<file path="config.mk">
export PLATFORM = asap7
export DESIGN_NAME = issue_queue
export DESIGN_NICKNAME = d
export VERILOG_FILES = /design/src/rtl/issue_queue.sv
export SDC_FILE = /design/constraint.sdc
export NUM_CORES = 2
export LEC_CHECK = 0
export ABC_AREA = 1
export BUFFER_PORTS_ARGS = -buffer_cell BUFx4_ASAP7_75t_R
export CAP_MARGIN = 25
export CORE_MARGIN = 2
export CORE_UTILIZATION = 35
export CORNER = TC
export DETAILED_ROUTE_END_ITERATION = 16
export PLACE_DENSITY = 0.62
export SLEW_MARGIN = 20
export SYNTH_ARGS = -nofsm -noshare
export SYNTH_HDL_FRONTEND = slang
export SYNTH_SLANG_ARGS = --single-unit
</file>
<file path="constraint.sdc">
# times in ps, capacitances in fF
create_clock -name clk -period 1155 [get_ports clk]
set_clock_uncertainty 20 [all_clocks]
set_input_delay 115.5 -clock clk [delete_from_list [all_inputs] [get_ports clk]]
set_output_delay 115.5 -clock clk [all_outputs]
set_load 2 [all_outputs]
</file>
<file path="src/rtl/issue_queue.sv">
// rtl/issue_queue.sv - dual-ported in-order instruction issue queue
module issue_queue #(
  parameter int DEPTH = 8,
  parameter int SET_W = 128
) (
  input  logic                       clk,
  input  logic                       rst,
  input  logic                       flush,
  input  logic                       stall,
  input  logic                       in_valid1,
  input  logic                       in_valid2,
  input  logic [SET_W-1:0]           in_set1,
  input  logic [SET_W-1:0]           in_set2,
  input  logic [4:0]                 in_rd1,
  input  logic [4:0]                 in_rd2,
  input  logic                       in_we1,
  input  logic                       in_we2,
  input  logic [4:0]                 in_rs1_1,
  input  logic [4:0]                 in_rs2_1,
  input  logic [4:0]                 in_rs1_2,
  input  logic [4:0]                 in_rs2_2,
  input  logic                       in_mem1,
  input  logic                       in_mem2,
  output logic                       in_ready,
  output logic                       o_valid1,
  output logic                       o_valid2,
  output logic [SET_W-1:0]           o_set1,
  output logic [SET_W-1:0]           o_set2,
  output logic [$clog2(DEPTH):0]     count
);

  localparam int AW = $clog2(DEPTH);

  // Entry storage; contents are don't-care until written, so it is not reset.
  logic [SET_W-1:0] set_q [DEPTH];
  logic [4:0]       rd_q  [DEPTH];
  logic [4:0]       rs1_q [DEPTH];
  logic [4:0]       rs2_q [DEPTH];
  logic [DEPTH-1:0] we_q;
  logic [DEPTH-1:0] mem_q;

  logic [AW-1:0] head, tail;
  logic [AW-1:0] head1, tail1;
  logic          enq;
  logic [1:0]    enq_n, deq_n;
  logic          hazard;
  logic          raw_hz, waw_hz, mem_hz;

  // Pointers are AW bits wide, so +1 wraps modulo DEPTH for free.
  assign head1 = head + AW'(1);
  assign tail1 = tail + AW'(1);

  // Room for a full decoder pair, judged from the registered count only.
  assign in_ready = (count <= (AW+1)'(DEPTH - 2));
  assign enq      = in_ready & in_valid1 & ~flush;
  assign enq_n    = enq ? (in_valid2 ? 2'd2 : 2'd1) : 2'd0;

  // Pairing hazards between head (older) and head+1 (younger).
  assign raw_hz = we_q[head] && (rd_q[head] != 5'd0) &&
                  ((rd_q[head] == rs1_q[head1]) || (rd_q[head] == rs2_q[head1]));
  assign waw_hz = we_q[head] && we_q[head1] && (rd_q[head] == rd_q[head1]) &&
                  (rd_q[head] != 5'd0);
  assign mem_hz = mem_q[head] && mem_q[head1];
  assign hazard = raw_hz | waw_hz | mem_hz;

  assign o_valid1 = (count != '0) & ~stall & ~flush;
  assign o_valid2 = (count > (AW+1)'(1)) & ~hazard & ~stall & ~flush;
  assign deq_n    = {1'b0, o_valid1} + {1'b0, o_valid2};

  assign o_set1 = set_q[head];
  assign o_set2 = set_q[head1];

  // Write accepted decoder slots at tail and tail+1.
  always_ff @(posedge clk) begin
    if (enq) begin
      set_q[tail] <= in_set1;
      rd_q[tail]  <= in_rd1;
      rs1_q[tail] <= in_rs1_1;
      rs2_q[tail] <= in_rs2_1;
      we_q[tail]  <= in_we1;
      mem_q[tail] <= in_mem1;
      if (in_valid2) begin
        set_q[tail1] <= in_set2;
        rd_q[tail1]  <= in_rd2;
        rs1_q[tail1] <= in_rs1_2;
        rs2_q[tail1] <= in_rs2_2;
        we_q[tail1]  <= in_we2;
        mem_q[tail1] <= in_mem2;
      end
    end
  end

  // Advance pointers and occupancy; flush empties the queue outright.
  always_ff @(posedge clk or posedge rst) begin
    if (rst) begin
      head  <= '0;
      tail  <= '0;
      count <= '0;
    end else if (flush) begin
      head  <= '0;
      tail  <= '0;
      count <= '0;
    end else begin
      head  <= head + AW'(deq_n);
      tail  <= tail + AW'(enq_n);
      count <= count + (AW+1)'(enq_n) - (AW+1)'(deq_n);
    end
  end

endmodule
</file>
* After elaboration in Yosys (flattened, before gate mapping)
Memory sizes are Yosys's and may differ from the RTL's.
Index checks and enable logic that the tools add are counted.
** Storage, ports and cells
- Bits of input ports :: 296
- Memory bits (writable) :: 1144
- Memories :: 4
- ROM bits :: 0
- Bits in registers :: 26
- Word-level logic and storage cells :: 78
- Latch bits :: 0
** Operators by class
- Reductions and logical operators :: 11
- Eq/ne operators :: 3
- Multiply operators :: 0
- Order comparisons :: 8
- Bitwise logic cells :: 12
- Muxes and demuxes :: 28
- Shifts and indexed selects :: 0
- Div/mod/pow operators :: 0
- Add/subtract/negate cells :: 7
** Memories
- set_q :: depth 8, bits a word 128, read ports 2, clocked after Yosys merged registers in 0, write ports 2, line 35 : logic [SET_W-1:0] set_q [DEPTH];
- rd_q :: depth 8, bits a word 5, read ports 2, clocked after Yosys merged registers in 0, write ports 2, line 36 : logic [4:0] rd_q [DEPTH];
- rs1_q :: depth 8, bits a word 5, read ports 1, clocked after Yosys merged registers in 0, write ports 2, line 37 : logic [4:0] rs1_q [DEPTH];
- rs2_q :: depth 8, bits a word 5, read ports 1, clocked after Yosys merged registers in 0, write ports 2, line 38 : logic [4:0] rs2_q [DEPTH];
** Operators with widths (count)
- $bwmux 8 :: 4
- $lt 3x4->1 const B :: 4
- $mux 8 :: 2
- $eq 5x5->1 :: 3
- $bmux 1 s3 :: 4
- $mux 1 :: 11
- $logic_and 1x1->1 :: 8
- $and 1x1->1 :: 7
- $add 3x1->3 const B :: 2
- $add 3x2->3 :: 2
- $demux 1 s3 :: 2
- $ge 3x1->1 const B :: 2
- $mux 3 :: 2
- $reduce_bool 5->1 :: 1
- $add 4x2->4 :: 1
- $gt 4x1->1 const B :: 1
- $le 4x3->1 const B :: 1
- $mux 2 :: 2
- $mux 4 :: 1
- $reduce_bool 4->1 :: 1
- $sub 4x2->4 :: 1
- $not 1->1 :: 3
- $add 1x1->2 :: 1
- $or 1x1->1 :: 2
- $logic_or 1x1->1 :: 1

* Longest topological paths before layout
- Word-level depth :: 15
- Mapped depth :: 20
- Mapped depth without buffers :: 18

* Worst setup path after synthesis
Ideal clock, no wire load.
- Kind :: reg-to-reg
- Start :: reg head[1]
- End :: reg count[2]
- Stages on the path, launching flop included :: 19
- Path buffers :: 3
- Arrival time :: 492.2 ps
- Required time :: 1109.2 ps
- Setup slack :: 617.0 ps
- Cells stage by stage :: DFFASRHQNx1 -> BUFx6f -> BUFx12f -> BUFx12f -> AOI21x1 -> NAND2x1 -> AOI21x1 -> NOR2x2 -> INVx1 -> XOR2x1 -> NOR2x1 -> NAND2x1 -> NAND2x1 -> OAI21x1 -> NAND2x2 -> FAx1 -> FAx1 -> FAx1 -> NOR2x1
** On the way
- Word-level cells in the longest chain between the ends :: 15
** RTL lines
- start: declaration :: line 42 : logic [AW-1:0] head, tail;
- start signal: assignment :: line 104 : head <= head + AW'(deq_n);
- parallel branches: the longest is 7 deep, another holds $mem_v2 8x5
- $or 1x1->1 * :: line 64 : assign hazard = raw_hz | waw_hz | mem_hz;
- $not 1->1 * :: line 67 : assign o_valid2 = (count > (AW+1)'(1)) & ~hazard & ~stall & ~flush;
- $and 1x1->1 * (3 in series) :: line 67
- $add 1x1->2 * :: line 68 : assign deq_n = {1'b0, o_valid1} + {1'b0, o_valid2};
- $sub 4x2->4 * :: line 106 : count <= count + (AW+1)'(enq_n) - (AW+1)'(deq_n);
- $mux 4 * :: line 99 : end else if (flush) begin
- end signal: assignment :: line 106
- end: declaration :: line 29 : output logic [$clog2(DEPTH):0] count
Mark *: on every way between the ends. The select of a mux whose other input is x is not followed.
A chain may end at the register's enable or synchronous reset.

* Final worst setup path
- Start :: reg head[1]
- End :: out o_set2[58]
** On the way
- Word-level cells in the longest chain between the ends :: 2
** RTL lines
- $add 3x1->3 :: line 50 : assign head1 = head + AW'(1);
- $mem_v2 8x128
- end: declaration :: line 28 : output logic [SET_W-1:0] o_set2,
Every way passes these cells.

==> results.cfg <==
[die]
io_pins = 559
die_h_um = 58.4
die_area_um2 = 3410
initial_core_util = 0.353
rows = 200
core-area_um2 = 2930
die_x_um = 58.4

[min_path]
min_path_cells = 2
min_from = in_rd1[3]
whs_endpoint = rd_q[0][3]$_DFFE_PP_
hold_path.class = in2reg

[timing]
finalHoldViolations = 0
fin_crit_ps = 978
fmax_mhz = 1020
rsz0062_at_grt = no
tightest_slew_ps = 271
slew_headroom = 0.154
finalMaxSlewViolations = 0
fin_crit_sh = 0.846
setup_tns_ps = 0
setup_viol = 0

[flow_run]
maxCapViolations = 0

[synth]
synth_area_um2 = 1040
syn_inst = 8806
synth_warnings = 1
synth_top_flop_cell = DFFHQNx1
async_flop_share = 0.00855
syn_avg_cell_area_um2 = 0.118
synth_cell_types = 42
ys_seq_area_frac = 0.330
ys_ff_latch = 1170

[drt]
drt-m2-wl_um = 12800
routed.top_layer = M7
antenna_left = 0
via_per_inst = 9.80
vias = 92200
wl_m3_um = 17500
drt-pass1-iter-count = 8
drt_iter0_drc = 3527
wirelength_um = 38100
wl_per_cell_um = 4.05
drc = 0
routed-wl-m4_um = 6430

[clock_network]
cts.hold.buffers_added = 8
clock_latency_ps = 109
cts.sinks = 1170
htreeDepth = 3
cts_resized = 0
cts_buffers = 73
clk_pin_slew_ps = 19
clock_path_buffers = 3
postCtsSetupBuffers = 0
clock-root-buffer = BUFx16f
cts_tree = done

[power_and_ir_drop]
power_density_nw_per_um2 = 5520
vdd_drop_max_v = 0.00294
p_leak_uw = 1.04

[global_routing]
grt-ovfl-total = 0
grt_pass1_wl_um = 52600
track_usage = 0.127
grt_pass1_vias = 78100
grt_max_degree = 137

[worst_setup_path]
crit_fanout = 49
r2r_end = count[2]$_DFF_PP0_
r2r_slack_ps = 281
end_kind = output pin
ff2ff_path_depth = 15
crit_type = reg2out
cp-start-kind = register
r2r-start = head[1]$_DFF_PP0_
cp_data_required_time_ps = 1020
cp.arrival_ps = 842

[finish]
area_delta_synth_final_pct = 7.98
antenna_cells = 0
layout_common_cells = AO21x1, DFFHQNx1, INVx1
finalNonFillerCells = 9410
layout_commonest_cell = AO21x1
drive_gt1_frac = 0.181
finalNetCount = 9051

[placed_design]
dp.cells = 9239
globalplace.congestion = 0.574
io_buffers = 558
dpl.hpwl_um = 21900

[status]
status = finished, final reports clean
worst max path at each step:
stage	start	endpoint	slack, ps	depth (start not counted)
3_3_place_gp	head[1]$_DFF_PP0_	count[2]$_DFF_PP0_	297	15
5_1_grt	head[1]$_DFF_PP0_	o_set2[58]	154	9
2_1_floorplan	head[1]$_DFF_PP0_	count[2]$_DFF_PP0_	617	18
3_5_place_dp	head[1]$_DFF_PP0_	count[2]$_DFF_PP0_	289	15
4_1_cts	head[1]$_DFF_PP0_	o_set2[55]	169	9
6_report	head[1]$_DFF_PP0_	o_set2[58]	177	9
state kept, by name, indices dropped and copies added, names as in the netlist:
signal  count
mem_q       8
set_q    1024
rs2_q      40
we_q        8
rd_q       40
tail        3
rs1_q      40
head        3
count       4
area by class of cell:
cell class,instances,area [µm²]
Multi-Input combinational cell,5688,581
Tap cell,602,17.6
Timing Repair Buffer,747,88.8
Tie cell,10,0.437
Fill cell,13800,1810
Clock inverter,13,1.76
Clock buffer,118,40.4
Inverter,1062,46.9
Sequential cell,1170,342
cells in the mapped netlist, drive strengths merged (29+ instances only):
cell / count / area [µm²]
NAND2: 306 / 27.0
OR2: 188 / 16.4
INV: 1062 / 46.5
NOR2: 739 / 65.1
OA22: 93 / 13.6
AO32: 340 / 39.7
AOI21: 145 / 16.9
BUF: 885 / 66.6
AO221: 677 / 98.7
OAI21: 189 / 22.0
AO21: 1795 / 157
OA21: 178 / 18.2
AND2: 29 / 2.65
OR3: 93 / 8.14
DFFHQN: 1160 / 338
OA211: 194 / 22.6
AO22: 63 / 8.27
AND3: 559 / 48.9
cell families (layout without fill, tap and decap cells):
family / Yosys count / after routing / share of synthesized area
AOI/OAI and AO/OA: 3737 / 3737 / 0.393
buffers and inverters: 1947 / 1940 / 0.109
and+or+nand+nor: 1932 / 1932 / 0.165
DFF: 1170 / 1170 / 0.330
xor gates and xnor gates: 16 / 16 / 0.00252
adders and majority gates: 3 / 3 / 0.000591
other: 1 / 10 / 0.0000422
per-stage QoR:
| stage | hold WS, ps | cell area (µm²) | worst slack [ps] | power (µW) | utilization |
|---|---|---|---|---|---|
| after floorplan | 43.5 | 1040 | 617 | 4140 | - |
| after global placement | 46.1 | 1060 | 297 | 4890 | 0.362 |
| after detailed placement | 45.8 | 1060 | 289 | 4910 | 0.363 |
| after CTS | 0.0401 | 1110 | 169 | 6140 | 0.377 |
| after global routing | 11.5 | 1120 | 154 | 6340 | 0.382 |
| final | 25.4 | 1120 | 177 | 6180 | 0.382 |
layer usage:
metal | vias up | track usage
M7 | - | 0.000225
M6 | 4 | 0
M5 | 22 | 0.0285
M4 | 1017 | 0.0490
M3 | 10100 | 0.248
M2 | 49800 | 0.292
M1 | 31300 | -
worst max-delay path, cell delays in order (launching register included):
cell,delay [ps]
DFFASRHQNx1,126
NOR2x2,122
NAND2x2,88
NAND2x2,81
BUFx3,71
BUFx6f,62
AO221x1,49
AO21x1,23
OA21x2,19
BUFx4,28
where the power goes:
part	total [µW]	switching (µW)	internal, µW
logic	2830	1400	1430
registers	2080	229	1850
clock network	1270	482	784
Note: power is estimated with default switching activity, not from simulation.
